File: config.mk
export PLATFORM = asap7
export DESIGN_NAME = mem_arbiter_flat
export DESIGN_NICKNAME = d
export VERILOG_FILES = /design/src/rtl/mem_arbiter_if.sv /design/src/rtl/mem_arbiter.sv /design/src/flat_wrapper.sv
export SDC_FILE = /design/constraint.sdc
export NUM_CORES = 1
export LEC_CHECK = 0
export ABC_AREA = 1
export BUFFER_PORTS_ARGS = -buffer_cell BUFx2_ASAP7_75t_R
export CAP_MARGIN = 20
export CORE_ASPECT_RATIO = 0.5
export CORE_MARGIN = 2.5
export CORE_UTILIZATION = 45
export CORNER = BC
export CTS_CLUSTER_SIZE = 8
export DETAILED_ROUTE_END_ITERATION = 8
export HOLD_SLACK_MARGIN = 15.0
export PLACE_DENSITY = 0.84
export SETUP_SLACK_MARGIN = 30.0
export SYNTH_ARGS = -nofsm -noshare
export SYNTH_HDL_FRONTEND = slang
export SYNTH_SLANG_ARGS = --single-unit
File: constraint.sdc
# times in ps, capacitances in fF
create_clock -name clk -period 230 [get_ports clk]
set_clock_uncertainty 15 [all_clocks]
set_input_delay 46 -clock clk [delete_from_list [all_inputs] [get_ports clk]]
set_output_delay 46 -clock clk [all_outputs]
set_load 1 [all_outputs]
File: src/rtl/mem_arbiter_if.sv
// Bus bundle between the fetch/data requesters, the arbiter and the shared memory port.
// The slave modport is the arbiter's view; the master modport drives the requesters and the memory.
interface mem_arbiter_if #(
  parameter int ADDR_W = 32,
  parameter int DATA_W = 32
);
  logic              i_req;
  logic [ADDR_W-1:0] i_addr;
  logic              i_ack;
  logic [DATA_W-1:0] i_rdata;

  logic              d_req;
  logic              d_we;
  logic [ADDR_W-1:0] d_addr;
  logic [DATA_W-1:0] d_wdata;
  logic              d_ack;
  logic [DATA_W-1:0] d_rdata;

  logic              m_req;
  logic              m_we;
  logic [ADDR_W-1:0] m_addr;
  logic [DATA_W-1:0] m_wdata;
  logic              m_ack;
  logic [DATA_W-1:0] m_rdata;

  modport slave (
    input  i_req, i_addr, d_req, d_we, d_addr, d_wdata, m_ack, m_rdata,
    output i_ack, i_rdata, d_ack, d_rdata, m_req, m_we, m_addr, m_wdata
  );

  modport master (
    output i_req, i_addr, d_req, d_we, d_addr, d_wdata, m_ack, m_rdata,
    input  i_ack, i_rdata, d_ack, d_rdata, m_req, m_we, m_addr, m_wdata
  );
endinterface

File: src/rtl/mem_arbiter.sv
// Arbitrates instruction-fetch and data requests onto one shared memory port.
// Macro ARB_RR_EN selects round-robin tie-breaking; undefined gives data-first priority.
module mem_arbiter #(
  parameter int ADDR_W = 32,
  parameter int DATA_W = 32,
  parameter int CNT_W  = 16
) (
  input  logic             clk,
  input  logic             rst_n,
  mem_arbiter_if.slave     bus,
  output logic             stall,
  output logic [CNT_W-1:0] conflict_cnt
);
  // state  | meaning
  // IDLE   | no transaction, sampling i_req/d_req
  // BUSY_I | fetch on memory port, waiting for m_ack
  // BUSY_D | load/store on memory port, waiting for m_ack
  // RESP_I | one-cycle i_ack
  // RESP_D | one-cycle d_ack
  typedef enum logic [2:0] {IDLE, BUSY_I, BUSY_D, RESP_I, RESP_D} stateT;

  stateT             state;
  stateT             stateNext;
  logic [ADDR_W-1:0] mAddr;
  logic              mWe;
  logic [DATA_W-1:0] mWdata;
  logic [DATA_W-1:0] iRdata;
  logic [DATA_W-1:0] dRdata;
  logic              iAck;
  logic              dAck;
  logic              tie;
  logic              grantD;

  assign tie = bus.i_req & bus.d_req;

`ifdef ARB_RR_EN
  logic lastGrantD;

  assign grantD = bus.d_req & (~bus.i_req | ~lastGrantD);

  always_ff @(posedge clk or negedge rst_n) begin
    if (!rst_n)
      lastGrantD <= 1'b0;
    else if (state == IDLE && (bus.i_req | bus.d_req))
      lastGrantD <= grantD;
  end
`else
  assign grantD = bus.d_req;
`endif

  always_ff @(posedge clk or negedge rst_n) begin
    if (!rst_n)
      state <= IDLE;
    else
      state <= stateNext;
  end

  always_comb begin
    stateNext = state;
    case (state)
      IDLE: begin
        if (grantD)
          stateNext = BUSY_D;
        else if (bus.i_req)
          stateNext = BUSY_I;
      end
      BUSY_I:  if (bus.m_ack) stateNext = RESP_I;
      BUSY_D:  if (bus.m_ack) stateNext = RESP_D;
      RESP_I:  stateNext = IDLE;
      RESP_D:  stateNext = IDLE;
      default: stateNext = IDLE;
    endcase
  end

  // Memory-port fields are latched on grant so requesters may change or drop their inputs mid-transaction.
  always_ff @(posedge clk or negedge rst_n) begin
    if (!rst_n) begin
      mAddr  <= '0;
      mWe    <= 1'b0;
      mWdata <= '0;
      iRdata <= '0;
      dRdata <= '0;
    end else begin
      case (state)
        IDLE: begin
          if (grantD) begin
            mAddr  <= bus.d_addr;
            mWe    <= bus.d_we;
            mWdata <= bus.d_wdata;
          end else if (bus.i_req) begin
            mAddr <= bus.i_addr;
            mWe   <= 1'b0;
          end
        end
        BUSY_I:  if (bus.m_ack) iRdata <= bus.m_rdata;
        BUSY_D:  if (bus.m_ack && !mWe) dRdata <= bus.m_rdata;
        default: ;
      endcase
    end
  end

  always_ff @(posedge clk or negedge rst_n) begin
    if (!rst_n)
      conflict_cnt <= '0;
    else if (state == IDLE && tie && !(&conflict_cnt))
      conflict_cnt <= conflict_cnt + CNT_W'(1);
  end

  assign iAck        = (state == RESP_I);
  assign dAck        = (state == RESP_D);
  assign bus.i_ack   = iAck;
  assign bus.d_ack   = dAck;
  assign bus.i_rdata = iRdata;
  assign bus.d_rdata = dRdata;
  assign bus.m_req   = (state == BUSY_I) || (state == BUSY_D);
  assign bus.m_we    = mWe;
  assign bus.m_addr  = mAddr;
  assign bus.m_wdata = mWdata;
  assign stall       = (bus.i_req & ~iAck) | (bus.d_req & ~dAck);
endmodule

File: src/flat_wrapper.sv
// flat-port wrapper written by rule: the top's interface ports become plain ports
module mem_arbiter_flat 
#(
  parameter int ADDR_W = 32,
  parameter int DATA_W = 32,
  parameter int CNT_W  = 16
)
  (clk, rst_n, stall, conflict_cnt, bus_i_req, bus_i_addr, bus_d_req, bus_d_we, bus_d_addr, bus_d_wdata, bus_m_ack, bus_m_rdata, bus_i_ack, bus_i_rdata, bus_d_ack, bus_d_rdata, bus_m_req, bus_m_we, bus_m_addr, bus_m_wdata);
  mem_arbiter_if #(.ADDR_W(ADDR_W), .DATA_W(DATA_W)) bus_i ();
  input  logic clk;
  input  logic rst_n;
  output logic stall;
  output logic [CNT_W-1:0] conflict_cnt;
  input wire logic [$bits(bus_i.i_req)-1:0] bus_i_req;
  input wire logic [$bits(bus_i.i_addr)-1:0] bus_i_addr;
  input wire logic [$bits(bus_i.d_req)-1:0] bus_d_req;
  input wire logic [$bits(bus_i.d_we)-1:0] bus_d_we;
  input wire logic [$bits(bus_i.d_addr)-1:0] bus_d_addr;
  input wire logic [$bits(bus_i.d_wdata)-1:0] bus_d_wdata;
  input wire logic [$bits(bus_i.m_ack)-1:0] bus_m_ack;
  input wire logic [$bits(bus_i.m_rdata)-1:0] bus_m_rdata;
  output wire logic [$bits(bus_i.i_ack)-1:0] bus_i_ack;
  output wire logic [$bits(bus_i.i_rdata)-1:0] bus_i_rdata;
  output wire logic [$bits(bus_i.d_ack)-1:0] bus_d_ack;
  output wire logic [$bits(bus_i.d_rdata)-1:0] bus_d_rdata;
  output wire logic [$bits(bus_i.m_req)-1:0] bus_m_req;
  output wire logic [$bits(bus_i.m_we)-1:0] bus_m_we;
  output wire logic [$bits(bus_i.m_addr)-1:0] bus_m_addr;
  output wire logic [$bits(bus_i.m_wdata)-1:0] bus_m_wdata;
  assign bus_i.i_req = bus_i_req;
  assign bus_i.i_addr = bus_i_addr;
  assign bus_i.d_req = bus_d_req;
  assign bus_i.d_we = bus_d_we;
  assign bus_i.d_addr = bus_d_addr;
  assign bus_i.d_wdata = bus_d_wdata;
  assign bus_i.m_ack = bus_m_ack;
  assign bus_i.m_rdata = bus_m_rdata;
  assign bus_i_ack = bus_i.i_ack;
  assign bus_i_rdata = bus_i.i_rdata;
  assign bus_d_ack = bus_i.d_ack;
  assign bus_d_rdata = bus_i.d_rdata;
  assign bus_m_req = bus_i.m_req;
  assign bus_m_we = bus_i.m_we;
  assign bus_m_addr = bus_i.m_addr;
  assign bus_m_wdata = bus_i.m_wdata;
  mem_arbiter #(.ADDR_W(ADDR_W), .DATA_W(DATA_W), .CNT_W(CNT_W)) u_core (.clk(clk), .rst_n(rst_n), .bus(bus_i), .stall(stall), .conflict_cnt(conflict_cnt));
endmodule
* Yosys cells after proc, flatten, opt, wreduce, memory -nomap -nowiden
Cells that the tools add are included.
Storage, ports and cells: register bits 148, bits in latches 0, memory bits (writable) 0, ROM bits 0, output and inout bits 149, word-level logic and storage cells 44, memories kept 0
Cells by class: add/sub/neg operators 1, $mul 0, div/mod/pow operators 0, order comparisons 0, equal/unequal tests 7, shift-type cells 0, multiplexer cells 9, bitwise logic cells 6, reduce and logical (&&, ||, !) cells 14
Operator list (count):
- 32-bit 2-to-1 mux | 2
- 16-bit by 1-bit adder with 16-bit output, second input constant | 1
- 16-bit AND reduction | 1
- 3-bit 2-to-1 mux | 4
- 3-bit one-hot mux with 3 select lines | 1
- 2-bit AND reduction | 4
- 3-bit by 2-bit == test with 1-bit output, second input constant | 2
- 2-bit != test, second input constant | 2
- 1-bit AND | 3
- 3-bit by 1-bit == test with 1-bit output, second input constant | 1
- 3-bit == test, second input constant | 1
- 1-bit logical AND | 3
- 3-bit zero test | 1
- 3-bit != test, second input constant | 1
- 3-bit AND reduction | 1
- 1-bit zero test | 2
- 1-bit 2-to-1 mux | 2
- 1-bit NOT | 2
- 2-bit nonzero test | 1
- 1-bit logical OR | 1
- 1-bit OR | 1

* Logic depth before layout (Yosys ltp)
Gate-level depths: netlist (run 1).
word-level depth 4, depth in mapped cells 8, depth with buffers taken out 7

* Worst setup path before layout (run 1)
Ideal clock, no wire load.
kind register to register, start point register u_core.conflict_cnt[0], end point register u_core.conflict_cnt[10], arrival 172.6 ps, slack 27.4 ps, cell stages (with the launch flop) 9, path through DFFASRHQNx1 NOR2x2 NAND2x2 NOR2x2 NAND2x2 NAND2x2 BUFx12f BUFx12f OAI21x1
On the way: cells in the longest elaborated chain, start to end 3, elaborated cells between the ends (all ways) 4
Ends and longest elaborated chain:
- start: declaration | line mem_arbiter.sv:12 | output logic [CNT_W-1:0] conflict_cnt
- start signal: assignment | line mem_arbiter.sv:106 | conflict_cnt <= conflict_cnt + CNT_W'(1);
- parallel branches: the longest is 3 deep, another holds 16-bit by 1-bit adder with 16-bit output
Parallel ways; which one is timed is not known. A chain may end at the register's enable or synchronous reset.

* Worst setup path in the final report (run 1)
start point register u_core.state[1], end point register u_core.mAddr[16] (netlist: u_core.bus.m_addr[16])
On the way: cells in the longest elaborated chain, start to end 2
Ends and longest elaborated chain:
- start: declaration | line mem_arbiter.sv:22 | stateT state;
- start signal: assignment | line mem_arbiter.sv:55 | state <= stateNext;
- 3-bit zero test | line mem_arbiter.sv:84 | case (state)
- 2-bit AND reduction (no source line)
- end signal: assignment | line mem_arbiter.sv:87 | mAddr <= bus.d_addr;
- end signal: assignment | line mem_arbiter.sv:91 | mAddr <= bus.i_addr;
- end: declaration | line mem_arbiter.sv:24 | logic [ADDR_W-1:0] mAddr;
Every way passes these cells.

==> results of run 1 <==
power by group through the flow:
stage                     combinational, mW  clock (mW)  sequential [mW]
after global placement                 2.36           0             1.81
after floorplan                        1.65           0             1.80
after CTS                              2.78        1.21             1.80
after global routing                   2.99        1.25             1.84
final                                  2.88        1.21             1.82
after detailed placement               2.39           0             1.83
what timing repair did:
| item | CTS | global route |
|---|---|---|
| cloned | 3 | 3 |
| hold endpoints to repair | 173 | 17 |
| setup endpoints to repair | 116 | 165 |
| hold buffers | 280 | 17 |
| gates resized for setup | 81 | 8 |
| pin swaps | 12 | 10 |
| setup buffers | 49 | 9 |
routing by layer:
layer / vias up / wire [um]
M7: - / 0
M6: 4 / 0
M5: 4 / 463
M4: 321 / 303
M3: 778 / 2170
M2: 5483 / 944
M1: 3865 / -
worst paths after layout:
path / to / slack, ps / cells past startpoint
min in group asynchronous: u_core.bus.m_wdata[13] / 26 / 5
worst min register to register: u_core.bus.m_addr[13] / 33 / 2
worst max register to register: u_core.bus.m_addr[16] / -9 / 7
worst max-delay path: u_core.bus.m_addr[16] / -9 / 7
max in group asynchronous: u_core.bus.d_rdata[10] / 134 / 5
worst min-delay path: u_core.state[1] / 17 / 5
kinds of logic after synthesis:
family                 count (synthesis)
AND/OR/NAND/NOR                      229
buffers and inverters                228
other                                  1
XOR/XNOR                              14
flip-flops                           148
AO/OA/AOI/OAI                        184
registers in the layout, summed over array words and instances, names as in the netlist:
signal and count:
u_core.bus.m_we 1, u_core.state 3, u_core.bus.i_rdata 32, u_core.bus.d_rdata 32, u_core.conflict_cnt 16, u_core.bus.m_wdata 32
u_core.bus.m_addr 32
Yosys cell counts:
| library cell | count |
|---|---|
| AND3x1 | 3 |
| BUFx12f | 6 |
| OR4x1 | 2 |
| BUFx2 | 20 |
| AO22x1 | 1 |
| OAI21x1 | 50 |
| INVx2 | 2 |
| NAND2x1 | 73 |
| DFFASRHQNx1 | 148 |
| NAND2x2 | 24 |
| AND2x2 | 33 |
| BUFx4f | 3 |
| BUFx3 | 7 |
| TIEHIx1 | 1 |
| OA21x2 | 32 |
| INVx3 | 1 |
| OR3x2 | 2 |
| AO21x1 | 100 |
| XOR2x2 | 13 |
| NOR3x1 | 1 |
| NAND3x1 | 2 |
| INVx1 | 188 |
| AND4x1 | 1 |
| OAI22x1 | 1 |
| BUFx6f | 1 |
| NOR2x1 | 86 |
| NOR2x2 | 2 |
| XNOR2x2 | 1 |
metrics by stage:
stage                     cell area [um2]  instances  worst slack [ps]  util, %  hold slack (ps)
after floorplan                       117        951              30.1        -             14.1
after global placement                140       1313              16.1     58.7             28.9
after detailed placement              140       1313              12.8     58.7             29.4
after CTS                             176       1677             -4.95     73.6             9.34
after global routing                  178       1706             -13.1     74.6             17.7
final                                 178       1706             -9.37     74.6             17.3
final cells by class:
| cell class | count | area [um2] | share of cell area, % |
|---|---|---|---|
| timing repair buffer | 679 | 54.4 | 30.5 |
| multi-input combinational | 428 | 43.5 | 24.4 |
| inverter | 191 | 8.65 | 4.84 |
| tie | 148 | 6.47 | 3.63 |
| sequential | 148 | 56.1 | 31.4 |
| clock inverter | 14 | 1.46 | 0.817 |
| clock buffer | 18 | 5.48 | 3.07 |
| tap | 80 | 2.33 | 1.31 |
worst max-delay path: stages, from the launching register on:
cell and delay (ps):
DFFASRHQNx1 51, BUFx3 20, BUFx3 13, NAND3x1 17, AO21x2 31, BUFx12f 19
NAND2x1 18, OA21x2 18
==> impl_metrics.env, run 1 <==
export IMPL_outcome="finished, violations left"
export IMPL_violations="setup timing"
export IMPL_finalHoldViolCount=0
export IMPL_syn_cell_area_um2=111
export IMPL_dr_pass1_iters=4
export IMPL_worstMarginPinSlew_ps=82.0
export IMPL_layout_common_cells="561 x BUFx2, 173 x INVx1, 148 x DFFASRHQNx1, 148 x TIEHIx1, 99 x AO21x1"
export IMPL_slew_viol_final=0
export IMPL_synth_fa_ha_area_share_pct=0
export IMPL_pwr_share_clk_pct=20.5
export IMPL_synthCells=804
export IMPL_synth_area_top_cells="DFFASRHQNx1 51%, AO21x1 7.9%, INVx1 7.4%"
export IMPL_die_x_um=27.2
export IMPL_fillerInstances=897
export IMPL_min_period_ps=239
export IMPL_worstSetupStartpointType="register"
export IMPL_grtUsagem2_pct=14.8
export IMPL_die_y_um=16.1
export IMPL_crit_type="register to register"
export IMPL_intPower_mw=3.74
export IMPL_core_area_um2=239
export IMPL_grt_pass1_wl_mm=5.58
export IMPL_holdCritPathClass="primary input to register"
export IMPL_synth_compound_area_share_pct=16.3
export IMPL_post_route_drc_count=0
export IMPL_switching_share_pct=36.7
export IMPL_drv_cap=0
export IMPL_final_common_cell="BUFx2"
export IMPL_synth_largest_area_cell="DFFASRHQNx1"
export IMPL_worstPathArrival_ps=271
export IMPL_rows=40
export IMPL_ys_seq_area_share_pct=50.6
export IMPL_cts_buffers=17
export IMPL_gr_usage_all_layers_pct=10.2
export IMPL_synth_comb_area_leader="simple AND/OR/NAND/NOR gates"
export IMPL_clk_latency_ps=60
export IMPL_ys_warn_count=1
export IMPL_use_m3_pct=24.5
export IMPL_vdd_ir_drop_max_mv=12.6
export IMPL_synth_area_per_cell_um2=0.138
export IMPL_setup_violations=22
export IMPL_power_frac_seq_pct=30.8
export IMPL_place_hpwl_mm=2.48
export IMPL_initial_core_util_pct=46.4
export IMPL_startpoint="u_core.state[1]"
export IMPL_clock_path_buffers=2
export IMPL_p_leak_nw=100
export IMPL_io_pins=283
export IMPL_antennaDiodeCount=0
export IMPL_relSlewSlack_pct=74.4
export IMPL_pwr_share_comb_pct=48.7
export IMPL_grtUsagem4_pct=2.87
export IMPL_power_density_nw_per_um2=33100
export IMPL_hp_start="bus_i_req"
export IMPL_place_congestion=0.561
export IMPL_clock_fmax_mhz=4180
export IMPL_h_tree_depth=4
export IMPL_fin_ws_ps=-9.37
export IMPL_ant_nets=0
export IMPL_grt_max_degree=41
export IMPL_drive_gt1_share_pct=52.6
export IMPL_switching_power_mw=2.17
export IMPL_dieArea_um2=438
export IMPL_ys_types=28
export IMPL_clkSinkCount=148
export IMPL_viasPerCell=6.13
export IMPL_clk_pin_slew_ps=11
export IMPL_critical_path_required_ps=261
export IMPL_areaGrowthSynthToFinish_pct=60.9
export IMPL_routed_wl_mm=3.88
export IMPL_wl_per_cell_um=2.27
export IMPL_critPathMaxFanout=40
export IMPL_drt_iter0_drc=262
export IMPL_rsz0062_at_grt="yes"
export IMPL_synth_xor_area_share_pct=2.02
export IMPL_synth_seq_cells=148
export IMPL_synth_top_area_share_pct=50.6
export IMPL_grt_pass1_vias=10400
export IMPL_post_synth_and_or_nand_nor_area_fraction_pct=19.7
export IMPL_cts_tree="built"
export IMPL_grt_overflow_total=0
export IMPL_io_buffers=282
export IMPL_finalSetupTns_ps=-98.4
export IMPL_grt_busiest_layer="M3"
export IMPL_nets=1747
export IMPL_total_power_mw=5.91
export IMPL_clockRootBuffer="BUFx8"
export IMPL_period_share_pct=104
export IMPL_num_vias=10500
export IMPL_endpoint_kind="register"
export IMPL_timing_rr_start="u_core.state[1]"
(Power assumes the default switching activity.)
==> run 2: changes to the inputs <==
Settings changed: BUFFER_PORTS_ARGS -buffer_cell BUFx2_ASAP7_75t_R to -buffer_cell BUFx4_ASAP7_75t_R.
==> run 2 against run 1 <==
Against the previous run:
- the run still ends with setup timing unresolved
- via count grew 1.9%
- combinational power grew 36%
- count of clock-buffer cells in the layout grew 6
- sequential cell count is the same
- die area is the same
- final area grew 9.1%
- utilization grew 6.8 points
==> impl_metrics.env, run 2 (synthesis gave the netlist of run 1 again) <==
export IMPL_wl_per_cell_um=2.50
export IMPL_vdd_ir_drop_max_mv=15.0
export IMPL_worstSetupStartpointType="register"
export IMPL_power_density_nw_per_um2=36500
export IMPL_layout_common_cells="239 x BUFx4, 235 x BUFx2, 155 x INVx1"
export IMPL_crit_family="flip-flops"
export IMPL_grt_pass1_wl_mm=5.42
export IMPL_h_tree_depth=4
export IMPL_worstMarginPinSlew_ps=122
export IMPL_clock_path_buffers=2
export IMPL_antennaDiodeCount=0
export IMPL_slew_viol_final=0
export IMPL_place_congestion=0.551
export IMPL_grt_busiest_layer="M3"
export IMPL_fillerInstances=867
export IMPL_clock_fmax_mhz=4070
export IMPL_slowest_delay_ps=49
export IMPL_outcome="finished, violations left"
export IMPL_holdCritPathClass="primary input to register"
export IMPL_endpoint_kind="output pin"
export IMPL_grt_max_degree=36
export IMPL_holdWs_ps=12.1
export IMPL_grtUsagem2_pct=15.0
export IMPL_critical_path_required_ps=169
export IMPL_core_area_um2=239
export IMPL_crit_type="register to output pin"
export IMPL_drt_iter0_drc=199
export IMPL_p_leak_nw=121
export IMPL_relSlewSlack_pct=61.8
export IMPL_grtUsagem4_pct=2.97
export IMPL_finalHoldViolCount=0
export IMPL_areaGrowthSynthToFinish_pct=75.6
export IMPL_io_pins=283
export IMPL_period_share_pct=107
export IMPL_final_common_cell="BUFx4"
export IMPL_clk_pin_slew_ps=10
export IMPL_critPathMaxFanout=3
export IMPL_cts_buffers=17
export IMPL_reg2reg_slack_ps=-8
export IMPL_dieArea_um2=438
export IMPL_path_cells="BUFx3 -> AND3x1 -> OAI22x1 -> BUFx4f"
export IMPL_ant_nets=0
export IMPL_grt_overflow_total=0
export IMPL_clkSinkCount=148
export IMPL_place_inst=1299
export IMPL_initial_core_util_pct=46.4
export IMPL_min_period_ps=246
export IMPL_use_m3_pct=23.9
export IMPL_worstPathArrival_ps=185
export IMPL_critPathBufInv=2
export IMPL_grt_pass1_vias=9836
export IMPL_cts_tree="built"
export IMPL_total_power_mw=7.11
export IMPL_fin_ws_ps=-15.9
export IMPL_clk_latency_ps=63
export IMPL_die_x_um=27.2
export IMPL_viasPerCell=6.31
export IMPL_setup_violations=74
export IMPL_rows=40
export IMPL_place_hpwl_mm=2.47
export IMPL_dr_pass1_iters=4
export IMPL_finalSetupTns_ps=-262
export IMPL_stdcell_count=1688
export IMPL_violations="setup timing"
export IMPL_nets=1729
export IMPL_routed_wl_mm=4.22
export IMPL_post_route_drc_count=0
export IMPL_io_buffers=282
export IMPL_num_vias=10700
export IMPL_die_y_um=16.1
export IMPL_slowest_stage="DFFASRHQNx1"
export IMPL_rsz0062_at_grt="yes"
export IMPL_drive_gt1_share_pct=58.0
export IMPL_drv_cap=0
export IMPL_gr_usage_all_layers_pct=9.90
export IMPL_clockRootBuffer="BUFx8"
-- run 2: per-stage QoR --
step,setup slack (ps),instance area (um2),utilization (%)
5_1_grt,-18.5,195,81.4
4_1_cts,-8.72,181,75.5
3_3_place_gp,25.3,147,61.5
3_5_place_dp,21.6,147,61.5
6_report,-15.9,195,81.4
2_1_floorplan,30.1,117,-
-- run 2: power by group --
group          total, mW  switching, mW  internal, mW
Clock               1.32          0.467         0.854
Sequential          1.87          0.313          1.56
Combinational       3.92           1.71          2.21
Total               7.11           2.49          4.63
-- run 2: what timing repair did --
item | in CTS | in global routing
endpoints found under the hold margin | 165 | 13
pin swaps | 44 | 47
hold buffers | 220 | 14
endpoints found under the setup margin | 104 | 196
cloned | 10 | 12
gates resized for setup | 139 | 148
setup buffers | 36 | 65
-- run 2: worst register-to-register path, stage delays in order (launching register included) --
cell and delay [ps]:
DFFASRHQNx1 54, BUFx3 22, BUFx3 13, BUFx6f 12
NAND3x2 19, NOR2x2 22, BUFx6f 22, BUFx12f 17
NOR2x2 13, AO21x1 13
-- run 2: area by class of cell --
cell class	instances	area [um2]	share of cell area, %
flip-flops and latches	148	56.1	28.8
multi-input cells	427	47.7	24.5
repair buffers	662	65.7	33.7
clock inverters	8	0.700	0.359
inverters	191	8.95	4.60
well taps	80	2.33	1.20
clock buffers	24	6.72	3.45
tie cells	148	6.47	3.32
-- run 2: layer usage --
layer | wire length [um] | vias to the layer above | part of all wire [%]
M1 | - | 3827 | -
M2 | 1040 | 5687 | 25
M3 | 2320 | 813 | 55
M4 | 386 | 323 | 9.1
M5 | 477 | 0 | 11
M6 | 0 | 0 | 0
M7 | 0 | - | 0
-- run 2: worst paths after layout --
kind,startpoint,endpoint,cells past startpoint
worst max-delay path,u_core.state[0],stall,4
worst min-delay path,bus_d_addr[3],u_core.bus.m_addr[3],4
worst max register to register,u_core.state[1],u_core.bus.m_wdata[19],9
worst min register to register,u_core.bus.i_rdata[9],u_core.bus.i_rdata[9],2
max in group asynchronous,rst_n,u_core.state[1],4
min in group asynchronous,rst_n,u_core.bus.m_addr[7],4
==> run 3: changes to the inputs <==
Settings changed: ABC_AREA 1 to unset.
==> run 3 against run 2 <==
Against the previous run:
- the flow still finishes with violations (setup timing)
- register-to-register slack got worse by 9 ps
- die area decreased by 6.0%
- maximum frequency is 1.7% lower
- sequential cell count unchanged
==> impl_metrics.env, run 3 <==
export IMPL_intPower_mw=4.64
export IMPL_synthCells=723
export IMPL_initial_core_util_pct=46.9
export IMPL_dieArea_um2=412
export IMPL_clockRootBuffer="BUFx4"
export IMPL_p_leak_nw=110
export IMPL_stdcell_count=1776
export IMPL_slew_viol_final=0
export IMPL_cts_buffers=17
export IMPL_wl_per_cell_um=2.74
export IMPL_grt_pass1_vias=9864
export IMPL_drive_gt1_share_pct=56.3
export IMPL_synth_area_top_cells="DFFASRHQNx1 55%, NOR2x1 8.7%, AO21x1 8.3%"
export IMPL_slowest_stage="DFFASRHQNx1"
export IMPL_clock_fmax_mhz=4000
export IMPL_place_congestion=0.573
export IMPL_async_reset_ff_share_pct=100
export IMPL_syn_cell_area_um2=102
export IMPL_nets=1822
export IMPL_pwr_share_clk_pct=14.4
export IMPL_endpoint_kind="output pin"
export IMPL_place_hpwl_mm=2.39
export IMPL_rsz0062_at_grt="yes"
export IMPL_finalHoldViolCount=0
export IMPL_die_y_um=15.7
export IMPL_power_density_nw_per_um2=36900
export IMPL_clk_pin_slew_ps=15
export IMPL_worstMarginPinSlew_ps=159
export IMPL_power_frac_seq_pct=28.3
export IMPL_h_tree_depth=4
export IMPL_dpl_cell_area_um2=139
export IMPL_num_vias=11900
export IMPL_ys_types=30
export IMPL_pwr_share_comb_pct=57.3
export IMPL_synth_top_area_share_pct=54.9
export IMPL_setup_violations=76
export IMPL_dr_pass1_iters=4
export IMPL_grt_pass1_wl_mm=5.56
export IMPL_period_share_pct=109
export IMPL_synthFlopType="DFFASRHQNx1"
export IMPL_clock_path_buffers=2
export IMPL_ant_nets=0
export IMPL_rows=38
export IMPL_final_common_cell="BUFx2"
export IMPL_switching_power_mw=2.45
export IMPL_io_buffers=282
export IMPL_grtUsagem2_pct=15.8
export IMPL_synth_area_per_cell_um2=0.141
export IMPL_place_inst=1214
export IMPL_worstSetupStartpointType="register"
export IMPL_synth_seq_cells=148
export IMPL_die_x_um=26.3
export IMPL_drv_cap=0
export IMPL_core_area_um2=218
export IMPL_cts_tree="built"
export IMPL_violations="setup timing"
export IMPL_areaGrowthSynthToFinish_pct=87.9
export IMPL_grt_max_degree=44
export IMPL_grt_overflow_total=0
export IMPL_gr_usage_all_layers_pct=10.8
export IMPL_crit_type="register to output pin"
export IMPL_io_pins=283
export IMPL_routed_wl_mm=4.87
export IMPL_slowest_delay_ps=49
export IMPL_synthMostInstantiatedCell="INVx1"
export IMPL_grtUsagem4_pct=4.65
export IMPL_relSlewSlack_pct=50.3
export IMPL_path_cells="BUFx3 -> NAND2x2 -> NOR2x1 -> OAI22x1 -> BUFx4f"
export IMPL_min_period_ps=250
export IMPL_viasPerCell=6.69
export IMPL_grt_busiest_layer="M3"
export IMPL_layout_common_cells="340 x BUFx2, 187 x BUFx3, 173 x INVx1"
export IMPL_clk_latency_ps=64
export IMPL_synth_largest_area_cell="DFFASRHQNx1"
export IMPL_fin_ws_ps=-20.2
export IMPL_worstPathArrival_ps=189
export IMPL_switching_share_pct=34.6
export IMPL_critical_path_required_ps=169
export IMPL_post_route_drc_count=0
export IMPL_use_m3_pct=25.3
export IMPL_design_area_um2=192
export IMPL_clkSinkCount=148
export IMPL_drt_iter0_drc=311
export IMPL_outcome="finished, violations left"
export IMPL_synthTopCellsByCount="184 x INVx1, 148 x DFFASRHQNx1, 101 x NOR2x1"
export IMPL_ys_seq_area_share_pct=54.9
export IMPL_critPathMaxFanout=3
export IMPL_antennaDiodeCount=0
export IMPL_holdCritPathClass="primary input to register"
export IMPL_ys_warn_count=1
export IMPL_vdd_ir_drop_max_mv=18.3
export IMPL_fin_util_pct=88.1
## run 3: cell count changes after synthesis, moves of 7 or more
cell	before	now
OAI21x1	50	1
NAND2x1	73	35
AOI21x1	0	36
OA211x2	0	34
AND2x2	33	2
OA21x2	32	3
NAND2x2	24	0
NOR2x1	86	101
XOR2x2	13	1
AND3x1	3	10
XNOR2x2	1	8
## run 3: worst max-delay path, delay by kind of cell, from the launching register on
family / cells / cell delay [ps]
AND/OR/NAND/NOR: 2 / 24
flip-flops: 1 / 49
buffers and inverters: 2 / 37
AO/OA/AOI/OAI: 1 / 15
## run 3: worst paths after layout
kind / to / cells past startpoint / slack, ps / startpoint
setup / recovery: stall / 5 / -20 / u_core.state[0]
hold / removal: u_core.bus.m_addr[29] / 4 / 21 / bus_d_req
setup reg to reg: u_core.conflict_cnt[13] / 8 / -17 / u_core.state[1]
hold reg to reg: u_core.bus.m_addr[17] / 2 / 36 / u_core.bus.m_addr[17]
max in group asynchronous: u_core.bus.m_addr[16] / 5 / 103 / rst_n
min in group asynchronous: u_core.bus.m_wdata[25] / 5 / 22 / rst_n
## run 3: repair_timing
item / in CTS / in global routing
resized for setup: 52 / 162
hold buffers: 265 / 80
endpoints found under the hold margin: 175 / 56
setup buffers: 73 / 108
pin swaps: 48 / 27
gates cloned: 0 / 5
endpoints found under the setup margin: 166 / 253
## run 3: through the flow
| step | hold WS (ps) | power (mW) | setup TNS (ps) | setup WS [ps] |
|---|---|---|---|---|
| after detailed placement | 24.3 | 4.67 | 0 | 15.1 |
| after floorplan | 14.1 | 3.49 | 0 | 29.9 |
| after CTS | -4.26 | 6.15 | -30.5 | -12.0 |
| after global placement | 24.1 | 4.63 | 0 | 17.8 |
| final | 21.3 | 7.08 | -692 | -20.2 |
| after global routing | 17.0 | 7.24 | -906 | -25.6 |
## run 3: power groups by stage
stage                     Sequential (mW)  Clock, mW  Combinational (mW)
after floorplan                      2.01          0                1.48
final                                2.00       1.02                4.06
after global routing                 2.02       1.05                4.18
after global placement               2.05          0                2.57
after CTS                            2.00      0.994                3.16
after detailed placement             2.06          0                2.61
## run 3: layer usage
layer  vias to the layer above  wire length (um)
M7                           -                 0
M3                        1363              2560
M5                           0               583
M1                        3993                 -
M6                           0                 0
M2                        6137              1120
M4                         385               603
## run 3: layout make-up
cell class                 count  area [um2]
clock buffer                  25        4.90
clock inverter                 6       0.452
fill                         606        25.9
inverter                     184        8.22
multi-input combinational    353        36.7
sequential                   148        56.1
tap                           76        2.22
tie                          148        6.47
timing repair buffer         836        76.8
## run 3: cells by family (layout without fill, tap and decap cells)
kind of cell / after synthesis / after routing / share of synthesized area (%)
AO/OA/AOI/OAI: 173 / 173 / 17.0
XOR/XNOR: 12 / 12 / 1.93
buffers and inverters: 221 / 1051 / 10.9
flip-flops: 148 / 148 / 54.9
other: 1 / 148 / 0.0428
AND/OR/NAND/NOR: 168 / 168 / 15.2
